`src/rtl/exp7_unidade_controle.sv`:
```
`default_nettype none
// +--------------------------------------------------------------------------+
// | Module   : exp7_unidade_controle                                         |
// | Purpose  : Moore control unit for the exp7 memory game (Genius-style).   |
// |            Plays the stored sequence, collects and checks the player's   |
// |            moves, appends a new move per round in modo2, and reports     |
// |            victory, defeat and timeout.                                  |
// | Config   : TIMEOUT_EN - when defined, ESPERA/ESPERA_NOVA run the move    |
// |            timer and may expire into TIMEOUT; when undefined they wait   |
// |            indefinitely and TIMEOUT is unreachable.                      |
// | Ports    : clock, reset (sync, active-low), iniciar                      |
// |            conditions : jogada_feita, jogada_correta,                    |
// |                         enderecoIgualRodada                              |
// |            config     : nivel_jogadas_reg, nivel_tempo_reg, modo2_reg    |
// |            flags      : meioCR, fimCR, meioTM, fimTM, meioTempo,         |
// |                         fimTempo                                         |
// |            strobes    : zeraR, registraR, zeraC, contaC, registraN,      |
// |                         contaTempo, zeraCR, zeraTempo, contaCR, zeraTM,  |
// |                         contaTM, ativa_leds_mem, ativa_leds_jog, toca,   |
// |                         gravaM                                           |
// |            status     : pronto, ganhou, perdeu, timeout, db_estado       |
// | Revision : 1.0 - initial release                                         |
// +--------------------------------------------------------------------------+
module exp7_unidade_controle #(
  parameter int ESTADO_W = 5
) (
  input  logic                clock,
  input  logic                reset,
  input  logic                iniciar,
  input  logic                jogada_feita,
  input  logic                jogada_correta,
  input  logic                enderecoIgualRodada,
  input  logic                nivel_jogadas_reg,
  input  logic                nivel_tempo_reg,
  input  logic                modo2_reg,
  input  logic                meioCR,
  input  logic                fimCR,
  input  logic                meioTM,
  input  logic                fimTM,
  input  logic                meioTempo,
  input  logic                fimTempo,
  output logic                zeraR,
  output logic                registraR,
  output logic                zeraC,
  output logic                contaC,
  output logic                registraN,
  output logic                contaTempo,
  output logic                zeraCR,
  output logic                zeraTempo,
  output logic                contaCR,
  output logic                zeraTM,
  output logic                contaTM,
  output logic                ativa_leds_mem,
  output logic                ativa_leds_jog,
  output logic                toca,
  output logic                gravaM,
  output logic                pronto,
  output logic                ganhou,
  output logic                perdeu,
  output logic                timeout,
  output logic [ESTADO_W-1:0] db_estado
);

  typedef enum logic [4:0] {
    INICIAL        = 5'h00,
    PREPARACAO     = 5'h01,
    INICIO_RODADA  = 5'h02,
    MOSTRA         = 5'h03,
    INTERVALO      = 5'h04,
    PROXIMO_MOSTRA = 5'h05,
    ZERA_END       = 5'h06,
    ESPERA         = 5'h07,
    REGISTRA       = 5'h08,
    FEEDBACK       = 5'h09,
    COMPARA        = 5'h0A,
    PROXIMA_JOGADA = 5'h0B,
    PROXIMA_NOVA   = 5'h0C,
    ESPERA_NOVA    = 5'h0D,
    GRAVA_NOVA     = 5'h0E,
    PROXIMA_RODADA = 5'h0F,
    GANHOU         = 5'h10,
    PERDEU         = 5'h11,
    TIMEOUT        = 5'h12
  } estado_t;

  estado_t estado;
  estado_t proximo;

  // Last round is 16 (fimCR) or 8 (meioCR) depending on the difficulty level.
  logic ultima;
  assign ultima = nivel_jogadas_reg ? fimCR : meioCR;

`ifdef TIMEOUT_EN
  // Fast timing level gives the player half the move time.
  logic expirou;
  assign expirou = nivel_tempo_reg ? meioTempo : fimTempo;
`else
  // Timer flags have no effect when the timeout feature is compiled out.
  logic unused_tempo;
  assign unused_tempo = ^{nivel_tempo_reg, meioTempo, fimTempo};
`endif

  always_ff @(posedge clock) begin
    if (!reset) estado <= INICIAL;
    else        estado <= proximo;
  end

  always_comb begin
    proximo        = estado;
    zeraR          = 1'b0;
    registraR      = 1'b0;
    zeraC          = 1'b0;
    contaC         = 1'b0;
    registraN      = 1'b0;
    contaTempo     = 1'b0;
    zeraCR         = 1'b0;
    zeraTempo      = 1'b0;
    contaCR        = 1'b0;
    zeraTM         = 1'b0;
    contaTM        = 1'b0;
    ativa_leds_mem = 1'b0;
    ativa_leds_jog = 1'b0;
    toca           = 1'b0;
    gravaM         = 1'b0;
    pronto         = 1'b0;
    ganhou         = 1'b0;
    perdeu         = 1'b0;
    timeout        = 1'b0;
    unique case (estado)
      INICIAL: if (iniciar) proximo = PREPARACAO;
      PREPARACAO: begin
        zeraR = 1'b1; zeraC = 1'b1; zeraCR = 1'b1;
        zeraTempo = 1'b1; zeraTM = 1'b1; registraN = 1'b1;
        proximo = INICIO_RODADA;
      end
      INICIO_RODADA: begin
        zeraC = 1'b1; zeraTM = 1'b1;
        proximo = MOSTRA;
      end
      MOSTRA: begin
        ativa_leds_mem = 1'b1; toca = 1'b1; contaTM = 1'b1;
        if (meioTM) proximo = INTERVALO;
      end
      INTERVALO: begin
        contaTM = 1'b1;
        if (fimTM) proximo = enderecoIgualRodada ? ZERA_END : PROXIMO_MOSTRA;
      end
      PROXIMO_MOSTRA: begin
        contaC = 1'b1; zeraTM = 1'b1;
        proximo = MOSTRA;
      end
      ZERA_END: begin
        zeraC = 1'b1; zeraTempo = 1'b1;
        proximo = ESPERA;
      end
      // A move in the same cycle as expiry wins: the player beat the clock.
      ESPERA: begin
`ifdef TIMEOUT_EN
        contaTempo = 1'b1;
        if (jogada_feita) proximo = REGISTRA;
        else if (expirou) proximo = TIMEOUT;
`else
        if (jogada_feita) proximo = REGISTRA;
`endif
      end
      REGISTRA: begin
        registraR = 1'b1; zeraTempo = 1'b1; zeraTM = 1'b1;
        proximo = FEEDBACK;
      end
      FEEDBACK: begin
        ativa_leds_jog = 1'b1; toca = 1'b1; contaTM = 1'b1;
        if (meioTM) proximo = COMPARA;
      end
      COMPARA: begin
        if (!jogada_correta)           proximo = PERDEU;
        else if (!enderecoIgualRodada) proximo = PROXIMA_JOGADA;
        else if (ultima)               proximo = GANHOU;
        else if (modo2_reg)            proximo = PROXIMA_NOVA;
        else                           proximo = PROXIMA_RODADA;
      end
      PROXIMA_JOGADA: begin
        contaC = 1'b1; zeraTempo = 1'b1;
        proximo = ESPERA;
      end
      PROXIMA_NOVA: begin
        contaC = 1'b1; zeraTempo = 1'b1;
        proximo = ESPERA_NOVA;
      end
      ESPERA_NOVA: begin
`ifdef TIMEOUT_EN
        contaTempo = 1'b1;
        if (jogada_feita) proximo = GRAVA_NOVA;
        else if (expirou) proximo = TIMEOUT;
`else
        if (jogada_feita) proximo = GRAVA_NOVA;
`endif
      end
      GRAVA_NOVA: begin
        gravaM = 1'b1; registraR = 1'b1;
        proximo = PROXIMA_RODADA;
      end
      PROXIMA_RODADA: begin
        contaCR = 1'b1; zeraC = 1'b1; zeraTM = 1'b1; zeraTempo = 1'b1;
        proximo = MOSTRA;
      end
      GANHOU: begin
        pronto = 1'b1; ganhou = 1'b1;
        if (iniciar) proximo = PREPARACAO;
      end
      PERDEU: begin
        pronto = 1'b1; perdeu = 1'b1;
        if (iniciar) proximo = PREPARACAO;
      end
`ifdef TIMEOUT_EN
      TIMEOUT: begin
        pronto = 1'b1; perdeu = 1'b1; timeout = 1'b1;
        if (iniciar) proximo = PREPARACAO;
      end
`endif
      // Unused codes recover to INICIAL.
      default: proximo = INICIAL;
    endcase
  end

  assign db_estado = ESTADO_W'(estado);

endmodule
`default_nettype wire

```
`config.mk`:
```
export PLATFORM = ihp-sg13g2
export DESIGN_NAME = exp7_unidade_controle
export DESIGN_NICKNAME = d
export VERILOG_FILES = /design/src/rtl/exp7_unidade_controle.sv
export SDC_FILE = /design/constraint.sdc
export NUM_CORES = 1
export LEC_CHECK = 0
export BUFFER_PORTS_ARGS = -buffer_cell sg13g2_buf_2
export CAP_MARGIN = 20
export CORE_AREA = 35 35 98 101
export DETAILED_ROUTE_END_ITERATION = 10
export DIE_AREA = 0 0 133 136
export PLACE_DENSITY = 0.64
export SETUP_SLACK_MARGIN = 0.05
export SLEW_MARGIN = 30
export SYNTH_ARGS = -nofsm -noshare
export SYNTH_HDL_FRONTEND = slang
export SYNTH_SLANG_ARGS = --single-unit
```
`constraint.sdc`:
```
create_clock -name clock -period 2.1 [get_ports clock]
set_input_delay 0.42 -clock clock [delete_from_list [all_inputs] [get_ports clock]]
set_output_delay 0.42 -clock clock [all_outputs]
set_load 0.01 [all_outputs]
```
# Word level (Yosys, flattened, before mapping)
# Cells that the tools add are included.
classes:
  mux: 28
  reduce_logical: 13
  n_eq_ne: 23
ops:
  columns: ["cell", "n"]
  rows:
  - ["$pmux W5 S13", 1]
  - ["$mux W5", 9]
  - ["$eq A5 B4 Y1 const B", 8]
  - ["$eq A5 B3 Y1 const B", 4]
  - ["$mux W1", 16]
  - ["$reduce_or A3 Y1", 4]
  - ["$eq A5 B2 Y1 const B", 2]
  - ["$eq A5 B5 Y1 const B", 2]
  - ["$ne A2 B2 Y1 const B", 5]
  - ["$reduce_or A2 Y1", 4]
  - ["$reduce_and A6 Y1", 1]
  - ["$reduce_or A6 Y1", 1]
  - ["$eq A5 B1 Y1 const B", 1]
  - ["$logic_not A5 Y1", 1]
  - ["$reduce_or A5 Y1", 1]
  - ["$mux W2", 2]
  - ["$reduce_or A4 Y1", 1]
  - ["$ne A2 B1 Y1 const B", 1]
totals:
  word_cells: 65
  in_bits: 15
  register_bits: 5
  output_inout_bits: 24

# Depth between registers and ports, before layout
# Gate-level depths: netlist of the first run.
depth:
  ltp_word: 5
  ltp_mapped: 7
  mapped_depth_nobuf: 5

# Worst setup path after synthesis of the first run
# No wires, ideal clock.
synth_timing:
  path_type: "register to output"
  start: "register estado[2] (netlist: db_estado[2])"
  end: "output zeraCR"
  t_arrival_ps: 904
  required_ps: 1680
  stages_incl_launch_ff: 5
  path_slack_ps: 776
  cell_sequence: "dfrbpq_1 -> buf_2 -> buf_2 -> nor4_1 -> buf_1"
synth_between:
  elab_chain_cells: 2
synth_rtl:
  columns: ["element", "line", "text"]
  rows:
  - ["from (decl)", "86", "estado_t estado;"]
  - ["from (signal assigned)", "105", "else estado <= proximo;"]
  - ["$eq A5 B1 Y1", null, null]
  - ["$mux W1", null, null]
  - ["to (decl)", "48", "output logic zeraCR,"]
# Every way passes these cells.

# Worst setup path in the final report of the first run
layout_timing:
  start: "register estado[1] (netlist: db_estado[1])"
  end: "output contaTM"
layout_between:
  elab_chain_cells: 3
  word_cells_on_any_way: 5
  cone_classes: "3 x eq/ne; 1 x mux; 1 x reduce/logical"
layout_rtl:
  columns: ["element", "line", "text"]
  rows:
  - ["$eq A5 B4 Y1, or another cell as far along", "129", "unique case (estado)"]
  - ["$reduce_or A3 Y1 (no line) (*)", null, null]
  - ["$mux W1 (*)", "129", null]
  - ["to (decl)", "52", "output logic contaTM,"]
# Mark *: on every way between the ends. The rest lies on a longest branch, timed or not.

==> flow_metrics.env, run 1 <==
export IMPL_outcome="completed"
export IMPL_die_area_um2=18100
export IMPL_finalHoldViolations=0
export IMPL_antenna_found_initial=0
export IMPL_initial_core_util_pct=39.6
export IMPL_row_count=16
export IMPL_worstReg2RegStart="db_estado[1]"
export IMPL_numClockSinks=5
export IMPL_synthTopCellsByArea="dfrbpq_1 16%, a21oi_1 6.6%, buf_8 6.3%"
export IMPL_fill_cells=265
export IMPL_cts_resized=0
export IMPL_cp_num_buf_inv=2
export IMPL_gp_congestion=0.528
export IMPL_cp_endpoint="contaTM"
export IMPL_diodes=0
export IMPL_wl_per_cell_um=25.2
export IMPL_synth_top_area_share_pct=16.3
export IMPL_crit_cells=7
export IMPL_ios=39
export IMPL_route_detailed_drc=0
export IMPL_io_buffers=33
export IMPL_period_share_pct=72.1
export IMPL_use_metal3_pct=4.98
export IMPL_hold_path_class="input port to flop"
export IMPL_cts_setup_buffers=0
export IMPL_die_h_um=136
export IMPL_layout_commonest_cell="buf_2"
export IMPL_clkLatencyLatePin_ns=0.14
export IMPL_cp_start_kind="flop"
export IMPL_yosysTopAreaCell="dfrbpq_1"
export IMPL_nets=182
export IMPL_setup_viol=0
export IMPL_slew_headroom_pct=90.5
export IMPL_leakage_nw=131
export IMPL_dp_hpwl_um=3660
export IMPL_overflow=0
export IMPL_yosys_register_bits=5
export IMPL_fmax_ghz=0.660
export IMPL_avgSynthCellArea_um2=12.3
export IMPL_coreArea_um2=3800
export IMPL_firstDrtPassIters=4
export IMPL_crit_type="flop to primary output"
export IMPL_drv_slew=0
export IMPL_setup_ws_ns=0.585
export IMPL_path_delay_family="simple AND/OR/NAND/NOR gates"
export IMPL_r2r_slack_ns=0.76
export IMPL_cp_required_ns=1.68
export IMPL_ir_drop_mv=1.80
export IMPL_syn_inst=122
export IMPL_path_cells="buf_1 -> nor2b_2 -> nor2_1 -> nor2_1 -> a22oi_1 -> nor2_1 -> buf_2"
export IMPL_cts_max_level=1
export IMPL_cp_common_cell="nor2_1"
export IMPL_reg2regPathDepth=7
export IMPL_cp_arrival_ns=1.10
export IMPL_numCtsBuffers=3
export IMPL_drv_fanout=0
export IMPL_critical_path_max_stage_delay_ns=0.24
export IMPL_syn2layout_area_growth_pct=15.8
export IMPL_nWellTaps=0
export IMPL_gr_usage_metal4_pct=0
export IMPL_place_area_um2=1710
export IMPL_clock_skew_ns=0.00269
export IMPL_layout_min_cycle_time_ns=1.52
export IMPL_die_w_um=133
export IMPL_synth_seq_area_share_pct=16.3
export IMPL_grt_busiest_layer="Metal2"
export IMPL_crit_start="db_estado[1]"
export IMPL_ys_warn_count=1
export IMPL_worstMarginPinSlew_ns=0.239
export IMPL_tns_ns=0
export IMPL_regToRegEndpoint="db_estado[0]"
export IMPL_via_per_inst=5.74
export IMPL_power_total_mw=0.727
export IMPL_synthesis_area_um2=1510
export IMPL_grt_max_degree=9
export IMPL_ant_nets=0
export IMPL_grt_total_usage_pct=3.02
export IMPL_grtUsagemetal2_pct=7.35
export IMPL_drt_iter0_drc=81
export IMPL_cts_hold_buf=0
export IMPL_largest_reg_flops=5
export IMPL_hp_start="reset"
export IMPL_drive_above_1_share_pct=28.3
export IMPL_hold_depth=3
export IMPL_rsz0062_at_grt="false"
export IMPL_netlist_cell_type_count=36
export IMPL_power_density_nw_per_um2=417
export IMPL_maxCapViolCount=0
export IMPL_cts_buffer_depth=2
export IMPL_mostFrequentLayoutCells="36 x buf_2, 15 x buf_1, 11 x nor2_1, 11 x a21oi_1"
export IMPL_cts_tree="built"
export IMPL_clockRootBuffer="buf_2"
export IMPL_cp_slowest_cell="dfrbpq_1"
export IMPL_cts_clk_slew_worst_paths_ns=0.04
export IMPL_vias=953
export IMPL_critical_path_max_fanout=6
export IMPL_post_place_ws_ns=0.748
export IMPL_grt_pass1_wl_um=6060
export IMPL_grt_pass1_vias=936
export IMPL_wl_um=4180
export IMPL_synthFlopType="dfrbpq_1"
export IMPL_final_cell_area_um2=1740
export IMPL_endpoint_kind="primary output"
-- power breakdown --
group	switching, mW	internal, mW
clock network	0.0245	0.0294
logic	0.275	0.221
registers	0.0161	0.161
total	0.316	0.411
-- worst reg2reg max path: stages, from the launching register on --
cell and delay [ns]:
dfrbpq_1 0.24, buf_1 0.15, buf_1 0.18, nand2b_1 0.16, nor4_2 0.14, and2_1 0.12, a221oi_1 0.05, a221oi_1 0.17
-- cells in the mapped netlist (4+ instances only) --
master    number
nand2_1        6
nor3_1         9
nor2_1        11
nand2b_1       9
inv_1          5
dfrbpq_1       5
a22oi_1        4
a21oi_1       11
o21ai_1        8
buf_8          4
buf_1          5
and2_1         7
-- how the worst min path moves through the flow --
stage | end | slack, ns
after global routing | db_estado[1] | 0.44
final | db_estado[1] | 0.45
after detailed placement | db_estado[3] | 0.45
after global placement | db_estado[3] | 0.45
after CTS | db_estado[1] | 0.44
after floorplan | db_estado[3] | 0.47
-- cell type report --
cell class / instances / area (um^2) / share of cell area [%]
Inverter: 5 / 27.2 / 1.56
Clock inverter: 1 / 5.44 / 0.312
Tie cell: 7 / 50.8 / 2.91
Timing Repair Buffer: 48 / 408 / 23.4
Clock buffer: 3 / 27.2 / 1.56
Multi-Input combinational cell: 97 / 980 / 56.2
Sequential cell: 5 / 245 / 14.0
-- routing by layer --
| metal | part of all wire [%] | wire [um] | vias up |
|---|---|---|---|
| Metal1 | - | - | 503 |
| Metal4 | 2.8 | 119 | 0 |
| Metal2 | 52 | 2170 | 425 |
| Metal5 | 0 | 0 | - |
| Metal3 | 45 | 1890 | 25 |
-- cells by family (layout without fill, tap and decap cells) --
group / count (synthesis) / count (layout) / synth area share [%]
AO/OA/AOI/OAI: 26 / 26 / 17.2
XOR/XNOR: 1 / 1 / 0.964
AND/OR/NAND/NOR: 67 / 67 / 43.1
buffers and inverters: 18 / 57 / 17.7
multiplexers: 3 / 3 / 3.74
other: 2 / 7 / 0.964
flip-flops: 5 / 5 / 16.3
-- stage by stage --
step / utilization, % / hold slack (ns) / std cells
after global routing: 45.8 / 0.439 / 166
after floorplan: - / 0.466 / 127
after detailed placement: 45.0 / 0.450 / 162
final: 45.8 / 0.448 / 166
after global placement: 45.0 / 0.455 / 162
after CTS: 45.8 / 0.438 / 166
No activity file was read; power rests on OpenSTA's default activity.
==> inputs of run 2 (changes only) <==
--- a/config.mk
+++ b/config.mk
@@ -5,12 +5,13 @@
 export SDC_FILE = /design/constraint.sdc
 export NUM_CORES = 1
 export LEC_CHECK = 0
+export ABC_AREA = 1
 export BUFFER_PORTS_ARGS = -buffer_cell sg13g2_buf_2
 export CAP_MARGIN = 20
 export CORE_AREA = 35 35 98 101
 export DETAILED_ROUTE_END_ITERATION = 10
 export DIE_AREA = 0 0 133 136
-export PLACE_DENSITY = 0.64
+export PLACE_DENSITY = 0.59
 export SETUP_SLACK_MARGIN = 0.05
 export SLEW_MARGIN = 30
 export SYNTH_ARGS = -nofsm -noshare
==> constraint.sdc (replaced) <==
create_clock -name clock -period 1.5 [get_ports clock]
set_input_delay 0.3 -clock clock [delete_from_list [all_inputs] [get_ports clock]]
set_output_delay 0.3 -clock clock [all_outputs]
set_load 0.01 [all_outputs]
==> run 2 against run 1 <==
Against the previous run:
- clock skew down 0.0021 ns
- via count is 7.2% lower
- synthesized cell count grew 9.0%
- combinational power is 30% higher
- sequential power is 58% higher
- sequential cell count stayed put
- sequential share of layout area up 1.0 points
- non-clock buffer count down 14
- total power is 37% higher
- utilization is 2.2 points lower
- critical endpoint is now zeraTempo
- largest power group unchanged
==> flow_metrics.env, run 2 <==
export IMPL_die_area_um2=18100
export IMPL_yosysTopAreaCell="nand2_1"
export IMPL_setup_viol=0
export IMPL_muxShareOfSynthArea_pct=0
export IMPL_netlist_cell_type_count=22
export IMPL_antenna_found_initial=0
export IMPL_grt_total_usage_pct=3.03
export IMPL_swShare_pct=45.9
export IMPL_drive_above_1_share_pct=35.7
export IMPL_cp_required_ns=1.20
export IMPL_initial_core_util_pct=34.8
export IMPL_numCtsBuffers=3
export IMPL_maxCapViolCount=0
export IMPL_row_count=16
export IMPL_yosys_register_bits=5
export IMPL_clkLatencyLatePin_ns=0.14
export IMPL_synth_top_area_share_pct=21.9
export IMPL_synth_compound_area_share_pct=3.84
export IMPL_seq_area_um2=250
export IMPL_power_density_nw_per_um2=601
export IMPL_grt_max_degree=8
export IMPL_avgSynthCellArea_um2=9.96
export IMPL_cp_start_kind="flop"
export IMPL_hold_path_class="input port to flop"
export IMPL_clock_skew_ns=0.000584
export IMPL_grt_pass1_wl_um=6030
export IMPL_ir_drop_mv=8.47
export IMPL_outcome="completed"
export IMPL_wl_um=4110
export IMPL_coreArea_um2=3800
export IMPL_hp_start="reset"
export IMPL_cp_num_buf_inv=1
export IMPL_slew_headroom_pct=92.0
export IMPL_cp_arrival_ns=1.04
export IMPL_io_buffers=33
export IMPL_period_share_pct=89.1
export IMPL_diodes=0
export IMPL_cts_buffer_depth=2
export IMPL_via_per_inst=5.17
export IMPL_die_w_um=133
export IMPL_cp_common_cell="nor2_1"
export IMPL_ant_nets=0
export IMPL_endpoint_kind="primary output"
export IMPL_dp_hpwl_um=3620
export IMPL_place_area_um2=1610
export IMPL_synth_seq_area_share_pct=18.5
export IMPL_overflow=0
export IMPL_vias=884
export IMPL_numClockSinks=5
export IMPL_rsz0062_at_grt="false"
export IMPL_crit_type="flop to primary output"
export IMPL_synthTopCellsByArea="nand2_1 22%, dfrbpq_1 18%, nand3_1 12%"
export IMPL_p_clk_share_pct=7.3
export IMPL_final_cells=171
export IMPL_synthFlopType="dfrbpq_1"
export IMPL_cts_hold_buf=0
export IMPL_yosysMostFrequentCell="nand2_1"
export IMPL_combinationalPowerShare_pct=64.8
export IMPL_wl_per_cell_um=24.0
export IMPL_drv_slew=0
export IMPL_fmax_ghz=0.748
export IMPL_synth_comb_area_leader="simple AND/OR/NAND/NOR gates"
export IMPL_synthSimpleGateAreaFrac_pct=66.0
export IMPL_ios=39
export IMPL_tns_ns=0
export IMPL_critical_path_max_stage_delay_ns=0.28
export IMPL_synthesis_area_um2=1320
export IMPL_nets=187
export IMPL_crit_start="db_estado[4]"
export IMPL_clockRootBuffer="buf_2"
export IMPL_layout_min_cycle_time_ns=1.34
export IMPL_switchingPower_mw=0.458
export IMPL_layout_commonest_cell="nand2_1"
export IMPL_fill_cells=278
export IMPL_cts_tree="built"
export IMPL_syn2layout_area_growth_pct=25.3
export IMPL_grt_pass1_vias=926
export IMPL_leakage_nw=136
export IMPL_synth_commonest_cells="40 x nand2_1, 18 x nand3_1, 14 x nor2_1, 9 x nor2b_1, 8 x inv_1"
export IMPL_critical_path_max_fanout=7
export IMPL_worstMarginPinSlew_ns=0.202
export IMPL_cts_clk_slew_worst_paths_ns=0.04
export IMPL_multiInputGateArea_um2=933
export IMPL_dp_cells=167
export IMPL_finalHoldViolations=0
export IMPL_path_cells="nor2_1 -> nand2_1 -> nor2_1 -> nor2_1 -> nand3_1 -> buf_2"
export IMPL_cts_max_level=1
export IMPL_path_delay_family="simple AND/OR/NAND/NOR gates"
export IMPL_seq_power_share_pct=28.0
export IMPL_gp_congestion=0.510
export IMPL_syn_inst=133
export IMPL_die_h_um=136
export IMPL_firstDrtPassIters=4
export IMPL_drv_fanout=0
export IMPL_worstReg2RegStart="db_estado[0]"
export IMPL_cts_setup_buffers=0
export IMPL_largest_reg_flops=5
export IMPL_cp_slowest_cell="dfrbpq_1"
export IMPL_final_cell_area_um2=1660
export IMPL_route_detailed_drc=0
export IMPL_p_int_mw=0.540
export IMPL_mostFrequentLayoutCells="39 x nand2_1, 36 x buf_2, 18 x nand3_1, 13 x nor2_1"
export IMPL_nWellTaps=0
export IMPL_ys_warn_count=1
export IMPL_drt_iter0_drc=41
export IMPL_synth_xor_area_share_pct=0
[run 2: cell types whose count changed after synthesis, moves of 7 or more]
cell	before	now
nand2_1	6	40
and2_1	7	0
nand3_1	3	18
nand2b_1	9	1
a21oi_1	11	2
nor2_2	0	7
[run 2: path summary, 6_finish.rpt]
kind	slack, ns	to	cells after the start
worst max-delay path	0.16	zeraTempo	6
worst min-delay path	0.34	db_estado[4]	3
worst max register to register	0.33	db_estado[4]	9
worst min register to register	0.41	db_estado[2]	4
[run 2: routing by layer]
metal / part of all wire (%) / wire length (um) / track usage [%] / vias up
Metal1: - / - / - / 485
Metal2: 53 / 2190 / 7.56 / 391
Metal3: 45 / 1870 / 4.87 / 8
Metal4: 1.1 / 46 / 0 / 0
Metal5: 0 / 0 / 0 / -
[run 2: kinds of logic (layout without fill, tap and decap cells)]
group / after synthesis / after routing
simple gates: 103 / 103
buf+inv: 18 / 51
compound gates: 5 / 5
flops: 5 / 5
other cells: 2 / 7
[run 2: through the flow]
stage,util [%],power (mW),setup WS (ns),hold slack (ns)
2_1_floorplan,-,0.713,0.364,0.386
3_3_place_gp,42.5,0.927,0.226,0.433
3_5_place_dp,42.5,0.930,0.189,0.422
4_1_cts,43.4,1.01,0.0610,0.332
5_1_grt,43.7,1.09,0.0499,0.341
6_report,43.7,0.998,0.164,0.337
[run 2: power groups by stage]
| stage | registers (mW) | logic, mW | clock network (mW) |
|---|---|---|---|
| detailed placement | 0.276 | 0.654 | 0 |
| floorplan | 0.272 | 0.442 | 0 |
| finish | 0.279 | 0.646 | 0.0724 |
| CTS | 0.275 | 0.660 | 0.0758 |
| global route | 0.285 | 0.728 | 0.0804 |
| global placement | 0.277 | 0.650 | 0 |
[run 2: tightest hold or removal path: cells and delay by family]
family                 cells  cell delay, ns
AO/OA/AOI/OAI              1            0.03
buffers and inverters      2            0.12
[run 2: final cells by class]
type | count | share of cell area (%)
tie cells | 7 | 3.06
flip-flops and latches | 5 | 15.1
clock inverters | 1 | 0.328
inverters | 13 | 5.25
repair buffers | 34 | 18.5
clock buffers | 3 | 1.64
multi-input cells | 108 | 56.2
[run 2: what timing repair did]
action,in CTS,in global routing
gates resized for setup,1,4
setup endpoints to repair,3,3
hold endpoints to repair,0,0
==> inputs of run 3 (changes only) <==
--- a/config.mk
+++ b/config.mk
@@ -9,6 +9,7 @@
 export BUFFER_PORTS_ARGS = -buffer_cell sg13g2_buf_2
 export CAP_MARGIN = 20
 export CORE_AREA = 35 35 98 101
+export CTS_BUF_LIST = sg13g2_buf_4 sg13g2_buf_8 sg13g2_buf_16
 export DETAILED_ROUTE_END_ITERATION = 10
 export DIE_AREA = 0 0 133 136
 export PLACE_DENSITY = 0.59
==> run 3 against run 2 <==
Against the previous run:
- setup slack worse by 0.020 ns
- sequential power about the same
- combinational power about the same
- highest routed layer unchanged
==> flow_metrics.env, run 3 (synthesis gave the netlist of run 2 again) <==
export IMPL_critical_path_max_stage_delay_ns=0.24
export IMPL_die_w_um=133
export IMPL_cts_setup_buffers=0
export IMPL_fmax_ghz=0.737
export IMPL_wl_per_cell_um=23.9
export IMPL_nets=187
export IMPL_hold_path_class="input port to flop"
export IMPL_hold_path_endpoint="db_estado[4]"
export IMPL_place_area_um2=1610
export IMPL_drv_fanout=0
export IMPL_reg2regPathDepth=9
export IMPL_wl_um=4090
export IMPL_grt_total_usage_pct=3.07
export IMPL_via_per_inst=5.27
export IMPL_rsz0062_at_grt="false"
export IMPL_cp_common_cell="nor2_1"
export IMPL_grt_max_degree=8
export IMPL_crit_type="flop to primary output"
export IMPL_maxCapViolCount=0
export IMPL_antenna_found_initial=0
export IMPL_outcome="completed"
export IMPL_clockRootBuffer="buf_4"
export IMPL_final_util_pct=44.2
export IMPL_r2r_slack_ns=0.34
export IMPL_layout_min_cycle_time_ns=1.36
export IMPL_setup_viol=0
export IMPL_mostFrequentLayoutCells="38 x nand2_1, 33 x buf_2, 18 x nand3_1, 13 x nor2_1"
export IMPL_numCtsBuffers=3
export IMPL_power_total_mw=1.04
export IMPL_regToRegEndpoint="db_estado[4]"
export IMPL_grt_pass1_vias=926
export IMPL_cp_arrival_ns=1.06
export IMPL_drv_slew=0
export IMPL_post_place_ws_ns=0.189
export IMPL_cts_tree="built"
export IMPL_clock_skew_ns=0.000566
export IMPL_initial_core_util_pct=34.8
export IMPL_io_buffers=33
export IMPL_drt_iter0_drc=49
export IMPL_gp_congestion=0.510
export IMPL_slew_headroom_pct=91.9
export IMPL_firstDrtPassIters=4
export IMPL_route_detailed_drc=0
export IMPL_cts_clk_slew_worst_paths_ns=0.03
export IMPL_setup_ws_ns=0.144
export IMPL_die_h_um=136
export IMPL_diodes=0
export IMPL_ios=39
export IMPL_cp_required_ns=1.20
export IMPL_layout_commonest_cell="nand2_1"
export IMPL_largest_reg_flops=5
export IMPL_nWellTaps=0
export IMPL_ir_drop_mv=8.47
export IMPL_vias=902
export IMPL_hold_depth=3
export IMPL_hp_start="reset"
export IMPL_cp_slowest_cell="dfrbpq_2"
export IMPL_dp_hpwl_um=3620
export IMPL_finalHoldViolations=0
export IMPL_critical_path_max_fanout=7
export IMPL_cts_max_level=1
export IMPL_grt_pass1_wl_um=6070
export IMPL_die_area_um2=18100
export IMPL_worstMarginPinSlew_ns=0.203
export IMPL_row_count=16
export IMPL_cts_buffer_depth=2
export IMPL_tns_ns=0
export IMPL_path_cells="inv_2 -> nor2_1 -> nand2_2 -> nor2_1 -> nor3_1 -> o21ai_1 -> buf_2"
export IMPL_numClockSinks=5
export IMPL_drive_above_1_share_pct=36.3
export IMPL_final_cell_area_um2=1680
export IMPL_period_share_pct=90.4
export IMPL_syn2layout_area_growth_pct=26.8
export IMPL_coreArea_um2=3800
export IMPL_cp_start_kind="flop"
export IMPL_clkLatencyLatePin_ns=0.16
export IMPL_worstReg2RegStart="db_estado[0]"
export IMPL_overflow=0
export IMPL_power_density_nw_per_um2=618
export IMPL_leakage_nw=136
export IMPL_ant_nets=0
export IMPL_endpoint_kind="primary output"
[run 3: cell types whose count changed in the layout (fill, tap and decap cells not counted)]
cell     before  now
buf_2        36   33
buf_4         0    3
nand2_1      39   38
nand2_2       5    6
[run 3: where the power goes]
part	total, mW	switching, mW	internal, mW
logic	0.648	0.385	0.263
clock network	0.111	0.0359	0.0747
registers	0.280	0.0430	0.237
[run 3: worst max-delay path: cells and delay by family, from the launching register on]
family / cells / cell delay [ns]
AO/OA/AOI/OAI: 1 / 0.05
buffers and inverters: 2 / 0.18
flip-flops: 1 / 0.24
AND/OR/NAND/NOR: 4 / 0.44
[run 3: metrics by stage]
| stage | instances | hold WS, ns |
|---|---|---|
| after CTS | 171 | 0.317 |
| after floorplan | 138 | 0.386 |
| after detailed placement | 167 | 0.422 |
| final | 171 | 0.319 |
| after global routing | 171 | 0.328 |
| after global placement | 167 | 0.433 |
[run 3: layout make-up]
cell class	instances	area [um^2]
Clock inverter	1	5.44
Sequential cell	5	250
Clock buffer	3	43.5
Multi-Input combinational cell	108	936
Tie cell	7	50.8
Timing Repair Buffer	34	307
Inverter	13	87.1
Fill cell	272	2120
[run 3: per-layer routing]
layer,wire length (um),track usage [%]
Metal5,0,0
Metal2,2110,7.76
Metal3,1880,4.87
Metal4,98,0
[run 3: worst max-delay path by stage]
stage | slack (ns) | end | startpoint
finish | 0.14 | zeraTM | db_estado[1]
global route | 0.05 | zeraC | db_estado[1]
CTS | 0.07 | zeraC | db_estado[1]
detailed placement | 0.19 | zeraC | db_estado[3]
global placement | 0.23 | zeraC | db_estado[3]
floorplan | 0.36 | zeraTM | db_estado[1]
[run 3: timing repair]
action | in CTS | in global routing
setup endpoints to repair | 3 | 3
gates resized for setup | 2 | 4
hold buffers | 0 | 0
